$ cat src/rtl/jtag_axi_fifo_arb.sv
// Round-robin arbiter that shares one jtag_axi FIFO between N_REQ requesters,
// with per-requester credit limits and a flush sequencer that clears FIFO and credits.
module jtag_axi_fifo_arb #(
    parameter int N_REQ  = 4,
    parameter int DATA_W = 32,
    parameter int QUOTA  = 2,
    localparam int ID_W  = $clog2(N_REQ)
) (
    input  logic                    clk,
    input  logic                    rst,
    input  logic [N_REQ-1:0]        req_valid_i,
    input  logic [N_REQ*DATA_W-1:0] req_data_i,
    output logic [N_REQ-1:0]        req_ready_o,
    output logic                    fifo_write_o,
    output logic [ID_W+DATA_W-1:0]  fifo_data_o,
    input  logic                    fifo_full_i,
    output logic                    fifo_clear_o,
    input  logic                    pop_i,
    input  logic [ID_W-1:0]         pop_id_i,
    input  logic                    flush_i,
    output logic                    flush_done_o,
    output logic                    busy_o,
    output logic                    error_o
);

    localparam int CNT_W = $clog2(QUOTA + 1);

    typedef enum logic [1:0] {
        ST_RUN,
        ST_FLUSH,
        ST_DONE
    } state_e;

    state_e           state_q;
    logic             live_q;
    logic             fifo_clear_q;
    logic             flush_done_q;
    logic             error_q;
    logic [ID_W-1:0]  rr_ptr_q;
    logic [ID_W-1:0]  rr_ptr_d;
    logic [CNT_W-1:0] cnt_q [N_REQ];

    logic             run_ok;
    logic [N_REQ-1:0] elig;
    logic [N_REQ-1:0] pop_hit;
    logic [N_REQ-1:0] credit_ret;
    logic [N_REQ-1:0] gnt_vec;
    logic             gnt_found;
    logic [ID_W-1:0]  gnt_id;
    logic             pop_err;

    // live_q holds grants off for the first cycle after reset release.
    assign run_ok = (state_q == ST_RUN) && live_q && !flush_i && !fifo_full_i;

    always_comb begin
        elig       = '0;
        pop_hit    = '0;
        credit_ret = '0;
        pop_err    = pop_i;
        for (int i = 0; i < N_REQ; i++) begin
            elig[i]       = run_ok && req_valid_i[i] && (cnt_q[i] < CNT_W'(QUOTA));
            pop_hit[i]    = pop_i && (pop_id_i == ID_W'(i));
            credit_ret[i] = pop_hit[i] && (cnt_q[i] != '0);
            if (credit_ret[i]) begin
                pop_err = 1'b0;
            end
        end
    end

    // NOTE: every variable gets a default before the loop so no latch is inferred.
    always_comb begin
        int idx;
        gnt_found = 1'b0;
        gnt_id    = '0;
        for (int k = 0; k < N_REQ; k++) begin
            idx = int'(rr_ptr_q) + k;
            if (idx >= N_REQ) begin
                idx = idx - N_REQ;
            end
            if (!gnt_found && elig[idx]) begin
                gnt_found = 1'b1;
                gnt_id    = ID_W'(idx);
            end
        end
    end

    assign gnt_vec  = gnt_found ? (N_REQ'(1) << gnt_id) : '0;
    assign rr_ptr_d = (gnt_id == ID_W'(N_REQ - 1)) ? '0 : gnt_id + 1'b1;

    // NOTE: the small credit array is reset explicitly; it is state, not a storage RAM.
    always_ff @(posedge clk or posedge rst) begin
        if (rst) begin
            state_q      <= ST_RUN;
            live_q       <= 1'b0;
            rr_ptr_q     <= '0;
            fifo_clear_q <= 1'b0;
            flush_done_q <= 1'b0;
            error_q      <= 1'b0;
            for (int i = 0; i < N_REQ; i++) begin
                cnt_q[i] <= '0;
            end
        end else begin
            live_q       <= 1'b1;
            fifo_clear_q <= 1'b0;
            flush_done_q <= 1'b0;
            error_q      <= 1'b0;
            if (gnt_found) begin
                rr_ptr_q <= rr_ptr_d;
            end
            case (state_q)
                ST_RUN: begin
                    for (int i = 0; i < N_REQ; i++) begin
                        if (gnt_vec[i] && !credit_ret[i]) begin
                            cnt_q[i] <= cnt_q[i] + 1'b1;
                        end else if (!gnt_vec[i] && credit_ret[i]) begin
                            cnt_q[i] <= cnt_q[i] - 1'b1;
                        end
                    end
                    error_q <= pop_err;
                    if (flush_i) begin
                        state_q      <= ST_FLUSH;
                        fifo_clear_q <= 1'b1;
                    end
                end
                ST_FLUSH: begin
                    for (int i = 0; i < N_REQ; i++) begin
                        cnt_q[i] <= '0;
                    end
                    state_q      <= ST_DONE;
                    flush_done_q <= 1'b1;
                end
                ST_DONE: begin
                    state_q <= ST_RUN;
                end
                default: begin
                    state_q <= ST_RUN;
                end
            endcase
        end
    end

    always_comb begin
        busy_o = 1'b0;
        for (int i = 0; i < N_REQ; i++) begin
            busy_o = busy_o | (cnt_q[i] != '0);
        end
    end

    assign req_ready_o  = gnt_vec;
    assign fifo_write_o = gnt_found;
    assign fifo_data_o  = gnt_found ? {gnt_id, req_data_i[int'(gnt_id)*DATA_W +: DATA_W]} : '0;
    assign fifo_clear_o = fifo_clear_q;
    assign flush_done_o = flush_done_q;
    assign error_o      = error_q;

endmodule

$ cat config.mk
export PLATFORM = ihp-sg13g2
export DESIGN_NAME = jtag_axi_fifo_arb
export DESIGN_NICKNAME = d
export VERILOG_FILES = /design/src/rtl/jtag_axi_fifo_arb.sv
export SDC_FILE = /design/constraint.sdc
export NUM_CORES = 1
export LEC_CHECK = 0
export BUFFER_PORTS_ARGS = -buffer_cell sg13g2_buf_1
export CAP_MARGIN = 0
export CORE_UTILIZATION = 48
export CTS_BUF_LIST = sg13g2_buf_4
export DETAILED_ROUTE_END_ITERATION = 12
export MAX_ROUTING_LAYER = Metal4
export PLACE_DENSITY = 0.88
export SLEW_MARGIN = 40
export SYNTH_ARGS = -nofsm -noshare
export SYNTH_HDL_FRONTEND = slang
export SYNTH_SLANG_ARGS = --single-unit
$ cat constraint.sdc
create_clock -name clk -period 2.8 [get_ports clk]
set_input_delay 0.14 -clock clk [delete_from_list [all_inputs] [get_ports clk]]
set_output_delay 0.14 -clock clk [all_outputs]
set_load 0.01 [all_outputs]
==> After elaboration in Yosys (flattened, before gate mapping) <==
Cells that the tools add are included.
{ "classes": {"n_eq_ne": 10, "addsub": 16, "order_cmp": 12, "n_bitwise": 3, "shifts": 2, "n_mux": 46, "n_reduce_logical": 54} }
{ "op_table": {"columns": ["op", "n"], "rows": [
  ["$lt 32x4->1 const B", 4],
  ["$mux 32", 4],
  ["$shiftx 128x8->32", 1],
  ["$mux 34", 1],
  ["$logic_and 1x1->1", 30],
  ["$mux 2", 14],
  ["$mux 1", 20],
  ["$pmux 8 s2", 1],
  ["$logic_not 1->1", 13],
  ["$ne 3x1->1 const B", 4],
  ["$sub 3x3->4 const B", 3],
  ["$add 2x1->2 const B", 5],
  ["$reduce_bool 2->1", 5],
  ["$ge 3x3->1 const B", 3],
  ["$bmux 1 s2", 4],
  ["$lt 2x2->1 const B", 4],
  ["$reduce_and 2->1", 4],
  ["$sub 2x1->2 const B", 4],
  ["$add 2x2->3 const B", 2],
  ["$eq 2x2->1 const B", 3],
  ["$eq 2x1->1 const B", 2],
  ["$logic_not 2->1", 2],
  ["$mux 4", 1],
  ["$pmux 2 s2", 1],
  ["other kinds (6)", 8]
]} }
{ "word_totals": {"out_inout_bits": 43, "regBits": 16, "wordCells": 153} }

==> Longest topological paths before layout <==
Gate-level depths: netlist of run 1.
{ "logic_depth": {"depth_word": 26, "mapped_depth": 10, "mapped_depth_nobuf": 9} }

==> Worst setup path after synthesis of run 1 <==
OpenSTA, ideal clock, no wires.
{ "synth_path": {"kind": "flip-flop to output port", "from": "register cnt_q[5] in the netlist's numbering", "to": "output port fifo_data_o[0]", "t_required_ns": 2.660, "stages_incl_launch_ff": 10, "t_arrival_ns": 1.133, "setup_slack_ns": 1.527, "path_cell_list": "dfrbpq_1 > nand2b_2 > a22oi_1 > o21ai_1 > nor3_2 > and2_1 > buf_8 > buf_16 > mux4_1 > and2_1"} }
{ "synth_between": {"elab_chain_cells": 17} }
{ "synth_lines": {"columns": ["item", "line", "rtl"], "rows": [
  ["from (decl)", "41", "logic [CNT_W-1:0] cnt_q [N_REQ];"],
  ["from (signal, indexed assignment)", "114", "cnt_q[i] <= cnt_q[i] + 1'b1;"],
  ["from (signal, indexed assignment)", "116", "cnt_q[i] <= cnt_q[i] - 1'b1;"],
  ["$lt 2x2->1 *", "61", "elig[i] = run_ok && req_valid_i[i] && (cnt_q[i] < CNT_W'(QUOTA));"],
  ["$logic_and 1x1->1 *", "61", null],
  ["$bmux 1 s2", "80", "if (!gnt_found && elig[idx]) begin"],
  ["$mux 1 (not written as such) (2 in a row)", "80", null],
  ["$mux 1", "80", null],
  ["$logic_not 1->1", "80", null],
  ["$logic_and 1x1->1", "80", null],
  ["$mux 1", "80", null],
  ["$logic_not 1->1", "80", null],
  ["$logic_and 1x1->1", "80", null],
  ["$mux 1", "80", null],
  ["$logic_not 1->1", "80", null],
  ["$logic_and 1x1->1", "80", null],
  ["$mux 2", "80", null],
  ["$shiftx 128x8->32", "151", "assign fifo_data_o = gnt_found ? {gnt_id, req_data_i[int'(gnt_id)*DATA_W +: DATA_W]} : '0;"],
  ["$mux 34 *", "151", null],
  ["to (decl)", "15", "output logic [ID_W+DATA_W-1:0] fifo_data_o,"]
]} }
Every way passes the cells marked *; elsewhere a longest branch is shown, timed or not. The select of a mux whose other input is x is not followed.

==> Final worst setup path of run 1 <==
Ends and elaborated chain as after synthesis.

==> run metrics, run 1 <==
Max FO, Critical Path=8; Startpoint Class=flop; Worst-path clk slew=~40 ps; DR WL/cell=roughly 34 µm; Layout fillers=435; Core Footprint=slightly below 8000 µm²; Sw Share=31.5%; First-pass DRT Iterations=4; hold path depth=2; Worst EP required=2660 ps; Seq/Total Area, Yosys=20.6%; clk sinks=16; CP Class=flop to primary output; dpl hpwl=approximately 12000 µm; DRT Metal2 WL=about 8000 µm; Min Clock Period, post-route=2100 ps; Clock Power Share=between 10% and 20%; top-count cell post-synth=and2_1; die extent in x=~120 µm; Min-Delay Path Class=input pin to flop; clock tree buffer depth=2; Final WS setup=approximately 700 ps; Yosys reg bits=16; reg2reg setup slack=between 1000 and 1500 ps; Hold Startpoint=flush_i; DR vias/cell=around 6.4; setup TNS=0 ps; Logic pwr share=around two fifths; first-pass GRT wire length=19900 µm; post-synth top area share=32.0%; Final Net Count=around 550; leading cell types by count after synthesis=37 x and2_1, 32 x mux4_1, 16 x dfrbpq_1; Critical Path End Type=primary output; syn avg cell area=17.8 µm²; Row Count=23; initial antenna violation count=0; clock skew=3.38 ps; Residual DRC=0; Final period util=between 70 and 80%; max-fanout violation count=0; synthesis warning total=1; TritonCTS Buffers=5; die area=15400 µm²; leading area contributor after synthesis=mux4_1; CTS tree=built; Hold Vio Cnt, Final=0; Iteration-0 DRC Markers=between 200 and 250; Root Buffer=buf_4; ant diodes=0; Syn Std Cell Area=about 3800 µm²; I/O Buffers=between 150 and 200; maxcap violations=0; RSZ-0062 raised after global routing=false; Die H=between 100 and 150 µm; GRT overflow=0; cell count after synthesis=around 210; I/O pins=182; routed wl Metal4=roughly 640 µm; R2R Path End=cnt_q[4]; Worst Tran Pin Value=between 400 and 500 ps; post-route ant nets=0; f_max=~480 MHz; Critical Path AT=1960 ps; Worst Reg-to-Reg Cells=7; Final setup viols=0; Hold Path End=fifo_clear_o; TAP cells=0; distinct cell type count after synthesis=37; sw power=roughly 0.00031 W; CTS resizes=0; H-tree levels=2; Metal3 Routed Length=between 5000 and 6000 µm; largest net degree at the start of global routing=9; global-route total usage across every layer=between 15 and 20%; Area contributors post-synth=mux4_1 32%, dfrbpq_1 21%, and2_1 8.8%, buf_16 7.1%, o21ai_1 2.9%; Leak=~190 nW; post-place setup slack=929 ps; Layout area overhead=30.0%; share of layout cells above drive strength 1=under 10%; sequential fraction of design power=a little under half; final WL=13700 µm; vias post-DR=about 2600; relative slew slack=a little over four fifths; Starting Density=around half; Top FF cell, synth=dfrbpq_1; cell area power density=196 nW/µm²; routability congestion estimate from global placement=0.744; outcome=finished clean; Int Power=0.000664 W; Hold Buf Count CTS=0; Max Slew Vio Count=0; vias in the first global route=about 2500; Reg2Reg Launch Point=state_q[0]; latest clock arrival within the worst-skew pair=190 ps; Max VDD drop=about 3.5 mV; syn nets=353; setup bufs post-CTS=0
## how the worst max path moves through the flow
stage                   from             end
floorplan           cnt_q[5]  fifo_data_o[0]
global placement    cnt_q[5]  fifo_data_o[0]
detailed placement  cnt_q[1]  fifo_data_o[0]
CTS                 cnt_q[5]  fifo_data_o[0]
global route        cnt_q[5]  fifo_data_o[0]
finish              cnt_q[5]  fifo_data_o[0]
## critical path, cell delays in order, from the launching register on
cell and delay [ps]:
dfrbpq_1 210, nand2b_2 160, a22oi_1 100, o21ai_1 110
nor3_2 170, and2_1 220, buf_2 180, buf_1 250
mux4_1 200, and2_1 90, buf_1 90
## metrics by stage
| step | cells | total power (W) | utilization (%) | hold WS (ps) | area (µm²) |
|---|---|---|---|---|---|
| after floorplan | 214 | 0.000727 | - | 227 | 3810 |
| after global placement | 400 | 0.000823 | 63.2 | 308 | 4880 |
| after detailed placement | 400 | 0.000843 | 63.2 | 313 | 4880 |
| after CTS | 405 | 0.000967 | 64.1 | 117 | 4950 |
| after global routing | 405 | 0.00103 | 64.1 | 112 | 4950 |
| final | 405 | 0.000969 | 64.1 | 118 | 4950 |
## state kept, by name, indices dropped and copies added, names as in the netlist
signal,count
cnt_q,8
rr_ptr_q,2
state_q,2
error_o,1
fifo_clear_o,1
flush_done_o,1
live_q,1
## layout make-up
cell class	instances	area, µm²	area share (%)
clock buffer	5	72.6	1.47
inverter	10	58.1	1.17
multi-input combinational	174	2580	52.2
sequential	16	784	15.8
tie	1	7.26	0.147
timing repair buffer	199	1450	29.2
## logic make-up (layout without fill, tap and decap cells)
group / count (synthesis) / after routing / share of synthesized area [%]
AO/OA/AOI/OAI: 27 / 27 / 7.23
XOR/XNOR: 2 / 2 / 0.762
buffers and inverters: 23 / 214 / 11.4
flip-flops: 16 / 16 / 20.6
multiplexers: 32 / 32 / 32.0
other: 1 / 1 / 0.190
AND/OR/NAND/NOR: 113 / 113 / 27.8
## layout by cell type, fill, tap and decap left out
cell / count
buf_1: 198
and2_1: 37
mux4_1: 32
dfrbpq_1: 16
nand2_1: 14
o21ai_1: 12
nor2b_1: 10
nor2_1: 9
inv_1: 8
nand3_1: 7
nand4_1: 7
nor3_1: 6
a21oi_1: 5
a21o_1: 5
buf_4: 5
nand2b_1: 4
a22oi_1: 4
or3_1: 3
and4_1: 2
nand2b_2: 2
nand2_2: 2
inv_2: 2
or2_1: 2
nand3b_1: 2
nor4_1: 2
nor2_2: 1
and3_1: 1
nor2b_2: 1
nor3_2: 1
xnor2_1: 1
a221oi_1: 1
xor2_1: 1
tiehi: 1
buf_2: 1
## metal layers
metal / global-route usage (%) / share of wire [%]
Metal2: 35.5 / 59
Metal5: - / 0
Metal4: 0.305 / 4.7
Metal3: 15.0 / 37
## power groups by stage
stage,combinational (W),clock [W],sequential (W)
floorplan,0.000296,0,0.000432
global placement,0.000380,0,0.000443
detailed placement,0.000396,0,0.000447
CTS,0.000398,0.000125,0.000444
global route,0.000439,0.000137,0.000453
finish,0.000401,0.000124,0.000444
(Power assumes the default switching activity.)
==> run 2: changes to the inputs <==
CORE_UTILIZATION = 40   (was 48)
PLACE_DENSITY = 0.78   (was 0.88)
clock period = 1.87 ns   (was 2.8 ns; I/O delays follow)
==> run metrics, run 2 (synthesis results as in run 1) <==
outcome=finished clean; Startpoint Class=flop; TritonCTS Buffers=5 (unchanged); Hold Vio Cnt, Final=0 (unchanged); global-route total usage across every layer=13.3% (-3.4 points); Residual DRC=0 (unchanged); Buf/Inv on CP=4 (+1); vias post-DR=2457 (-4.7%); max reg flops=8 (unchanged); Metal3 Routed Length=4670 µm (-7.2%); routability congestion estimate from global placement=0.752 (+1.0%); Worst Setup EP=fifo_data_o[10]; I/O Buffers=181 (unchanged); most frequent CP cell=buf_1; TAP cells=0 (unchanged); Max FO, Critical Path=8 (unchanged); share of layout cells above drive strength 1=6.52% (+2.8 points); Reg2Reg Launch Point=cnt_q[5]; Worst Tran Pin Value=396 ps (-4.55 ps); latest clock arrival within the worst-skew pair=180 ps (about the same); Layout fillers=554 (+27%); DR WL/cell=30.7 µm (-9.4%); R2R Path End=cnt_q[3]; DRT Metal2 WL=7590 µm (-5.5%); GRT overflow=0 (unchanged); Cells after DPL=404 (+1.0%); largest net degree at the start of global routing=9 (unchanged); Slowest cell on crit path=mux4_1; Iteration-0 DRC Markers=265 (+12%); clock skew=6.15 ps (+2.77 ps); first-pass GRT wire length=18400 µm (-7.6%); Worst EP required=1780 ps (-880 ps); Worst-path clk slew=40 ps (about the same); Final period util=92.7%; I/O pins=182 (unchanged); clock tree buffer depth=2 (unchanged); Critical Path AT=1640 ps (-320 ps); Critical Path End Type=primary output; Min Clock Period, post-route=approximately 1700 ps; Final Net Count=555 (+1.6%); CP Class=flop to primary output; max-fanout violation count=0 (unchanged); Starting Density=41.6% (-7.8 points); most common cell after layout, fill and taps aside=buf_1; f_max=between 500 and 600 MHz; final WL=12700 µm (-7.4%); cell area power density=287 nW/µm² (+47%); biggest regs=cnt_q x8, rr_ptr_q x2, state_q x2; die extent in x=133 µm (+6.9%); critical path depth=10 (unchanged); Core Footprint=9160 µm² (+19%); RSZ-0062 raised after global routing=false; dpl hpwl=11300 µm (-7.5%); Max VDD drop=4.18 mV (+20%); slowest stage delay, CP=240 ps (about the same); Leak=275 nW (+43%); Top Family by Delay on Critical Path=buffers and inverters; Layout area overhead=33.0%; ant diodes=0 (unchanged); Final setup viols=0 (unchanged); Hold Buf Count CTS=0 (unchanged); DR vias/cell=5.93 (-6.7%); Non-Filler Instances=414 (+2.2%); reg2reg setup slack=390 ps (-880 ps); die area=17600 µm² (+14%); Biggest register=cnt_q; H-tree levels=2 (unchanged); crit-path cells=nand2b_2 -> o21ai_1 -> a22oi_1 -> nand2_2 -> inv_2 -> buf_8 -> buf_1 -> mux4_1 -> and2_1 -> buf_1; commonest non-fill, non-tap cells in the layout=198 x buf_1, 36 x and2_1, 32 x mux4_1, 15 x dfrbpq_1, 14 x nand2_1; post-route ant nets=0 (unchanged); Max Slew Vio Count=0 (unchanged); maxcap violations=0 (unchanged); First-pass DRT Iterations=4 (unchanged); Min-Delay Path Class=input pin to flop; CTS tree=built; routed wl Metal4=433 µm (-32%); Worst Reg-to-Reg Cells=10 (+3); vias in the first global route=2396 (-2.4%); clk sinks=16 (unchanged); setup TNS=0 ps (unchanged); crit path from=cnt_q[5]; Root Buffer=buf_4; initial antenna violation count=0 (unchanged); Die H=133 µm (+6.9%); relative slew slack=84.2% (+0.18 points); Row Count=25 (+8.7%)
## run 2: power breakdown
part           switching (W)  internal [W]
Combinational       0.000292      0.000309
Sequential         0.0000714      0.000595
Clock              0.0000873     0.0000981
## run 2: area by class of cell
| class | instances | area, µm² | share of cell area (%) |
|---|---|---|---|
| inverter | 10 | 58.1 | 1.15 |
| tie | 1 | 7.26 | 0.143 |
| multi-input combinational | 174 | 2590 | 51.0 |
| sequential | 16 | 786 | 15.5 |
| clock buffer | 5 | 72.6 | 1.43 |
| timing repair buffer | 208 | 1560 | 30.8 |
## run 2: stage by stage
stage	power [W]	area, µm²	hold WS [ps]	setup WS, ps	util (%)
floorplan	0.00109	3810	180	644	-
global placement	0.00124	4940	272	226	53.9
detailed placement	0.00126	4940	270	168	53.9
CTS	0.00144	5020	77.7	26.2	54.7
global route	0.00154	5070	81.0	7.53	55.3
finish	0.00145	5070	78.6	136	55.3
## run 2: how the worst min path moves through the flow
stage            start           end  slack (ps)  depth (start not counted)
6_report       flush_i    state_q[0]          80                          2
4_1_cts        flush_i    state_q[0]          80                          2
3_3_place_gp   flush_i    state_q[0]         270                          2
3_5_place_dp   flush_i    state_q[0]         270                          2
5_1_grt        flush_i    state_q[0]          80                          2
2_1_floorplan  flush_i  fifo_clear_o         180                          1
## run 2: per-layer routing
layer / part of all wire [%] / vias up / track usage (%)
Metal2: 60 / 1122 / 27.3
Metal5: 0 / - / -
Metal4: 3.4 / 0 / 0.241
Metal1: - / 1240 / -
Metal3: 37 / 95 / 12.6
## run 2: what timing repair did
| action | in CTS | in global routing |
|---|---|---|
| pin swaps | 0 | 2 |
| endpoints found under the setup margin | 16 | 28 |
| setup buffers | 0 | 5 |
| resized for setup | 2 | 6 |
==> run 3: changes to the inputs <==
CORE_UTILIZATION = 35   (was 40)
PLACE_DENSITY = 0.69   (was 0.78)
==> run metrics, run 3 (synthesis results as in run 1) <==
clk sinks=16 (unchanged); First-pass DRT Iterations=4 (unchanged); global-route total usage across every layer=11.9% (-1.4 points); Critical Path AT=1640 ps (about the same); vias post-DR=2388 (-2.8%); commonest non-fill, non-tap cells in the layout=200 x buf_1, 36 x and2_1, 32 x mux4_1, 16 x dfrbpq_1, 14 x nand2_1; RSZ-0062 raised after global routing=false; Final period util=92.8% (about the same); hold path depth=2 (unchanged); Worst EP required=1780 ps (about the same); setup TNS=0 ps (unchanged); biggest regs=cnt_q x8, rr_ptr_q x2, state_q x2; Non-Filler Instances=415 (+0.24%); Max VDD drop=2.98 mV (-29%); routability congestion estimate from global placement=0.687 (-8.7%); vias in the first global route=2543 (+6.1%); cell area power density=285 nW/µm² (-0.66%); Startpoint Class=flop; CTS tree=built; Max Slew Vio Count=0 (unchanged); I/O pins=182 (unchanged); crit path from=cnt_q[5]; Core Footprint=10600 µm² (+15%); first-pass GRT wire length=18200 µm (-0.90%); largest net degree at the start of global routing=9 (unchanged); clock skew=2.78 ps (-3.36 ps); max reg flops=8 (unchanged); R2R Path End=cnt_q[3]; Min-Delay Path Class=input pin to flop; most common cell after layout, fill and taps aside=buf_1; routed wl Metal4=470 µm (+8.5%); Residual DRC=0 (unchanged); initial antenna violation count=0 (unchanged); dpl hpwl=11100 µm (-2.2%); post-route cell area=5060 µm² (-0.21%); max-fanout violation count=0 (unchanged); Root Buffer=buf_4; DR vias/cell=5.75 (-3.0%); share of layout cells above drive strength 1=5.78% (-0.74 points); latest clock arrival within the worst-skew pair=190 ps (about the same); Hold Vio Cnt, Final=0 (unchanged); Leak=368 nW (+34%); relative slew slack=85.8% (+1.5 points); f_max=576 MHz (about the same); H-tree levels=2 (unchanged); Final Net Count=556 (+0.18%); Worst Reg-to-Reg Cells=11 (+1); CP Class=flop to primary output; TritonCTS Buffers=5 (unchanged); Row Count=27 (+8.0%); Cells after DPL=408 (+0.99%); Starting Density=36.0% (-5.6 points); Biggest register=cnt_q; Worst Setup EP=fifo_data_o[10]; Worst-path clk slew=40 ps (about the same); clock tree buffer depth=2 (unchanged); GRT overflow=0 (unchanged); Max FO, Critical Path=8 (unchanged); Reg2Reg Launch Point=cnt_q[7]; I/O Buffers=181 (unchanged); final WL=12500 µm (-1.7%); Final setup viols=0 (unchanged); Cell Area, Placed=4960 µm² (+0.51%); Metal3 Routed Length=4750 µm (+1.7%); outcome=finished clean; reg2reg setup slack=290 ps (-100 ps); Critical Path End Type=primary output; Min Clock Period, post-route=1740 ps (+1.06 ps); Die H=139 µm (+5.1%); die extent in x=139 µm (+5.1%); Worst Tran Pin Value=357 ps (-38.4 ps); DR WL/cell=30.1 µm (-2.0%); Layout area overhead=32.7%; die area=19400 µm² (+10%); Iteration-0 DRC Markers=125 (-53%); ant diodes=0 (unchanged); DRT Metal2 WL=7250 µm (-4.5%); TAP cells=0 (unchanged); maxcap violations=0 (unchanged); post-route ant nets=0 (unchanged)
run 3: through the flow:
step	total power, W	util, %	setup slack (ps)	hold slack, ps
3_5_place_dp	0.00126	46.9	223	263
3_3_place_gp	0.00125	46.9	279	262
6_report	0.00144	47.8	135	72.5
2_1_floorplan	0.00109	-	644	180
4_1_cts	0.00144	47.6	25.4	65.1
5_1_grt	0.00153	47.8	6.51	64.0
run 3: area by class of cell:
cell class                      count  area (µm²)
Clock buffer                        5        72.6
Fill cell                         654        5520
Inverter                           10        58.1
Multi-Input combinational cell    174        2590
Sequential cell                    16         784
Tie cell                            1        7.26
Timing Repair Buffer              209        1550
run 3: repair_timing:
action	in CTS	in global routing
resized for setup	0	3
setup buffers	0	2
hold buffers	0	0
endpoints found under the setup margin	0	25
run 3: worst min path at each step:
| stage | start | to | slack (ps) |
|---|---|---|---|
| 2_1_floorplan | flush_i | fifo_clear_o | 180 |
| 3_3_place_gp | flush_i | state_q[0] | 260 |
| 3_5_place_dp | flush_i | fifo_clear_o | 260 |
| 4_1_cts | flush_i | fifo_clear_o | 70 |
| 5_1_grt | flush_i | fifo_clear_o | 60 |
| 6_report | flush_i | fifo_clear_o | 70 |
run 3: power by group:
group / internal (W) / switching (W)
clock: 0.0000979 / 0.0000815
combinational: 0.000308 / 0.000289
sequential: 0.000594 / 0.0000697
total: 0.00100 / 0.000440
run 3: critical path, stage by stage, from the launching register on:
cell	delay (ps)
dfrbpq_1	210
nand2b_2	160
a22oi_1	100
o21ai_1	100
nor3_2	160
and2_2	170
buf_4	120
buf_4	130
mux4_1	140
and2_1	80
buf_1	90
run 3: routing by layer:
layer / track usage (%) / vias up / share of wire (%)
Metal5: - / - / 0
Metal4: 0.240 / 0 / 3.8
Metal3: 11.8 / 71 / 38
Metal2: 23.7 / 1076 / 58
Metal1: - / 1241 / -
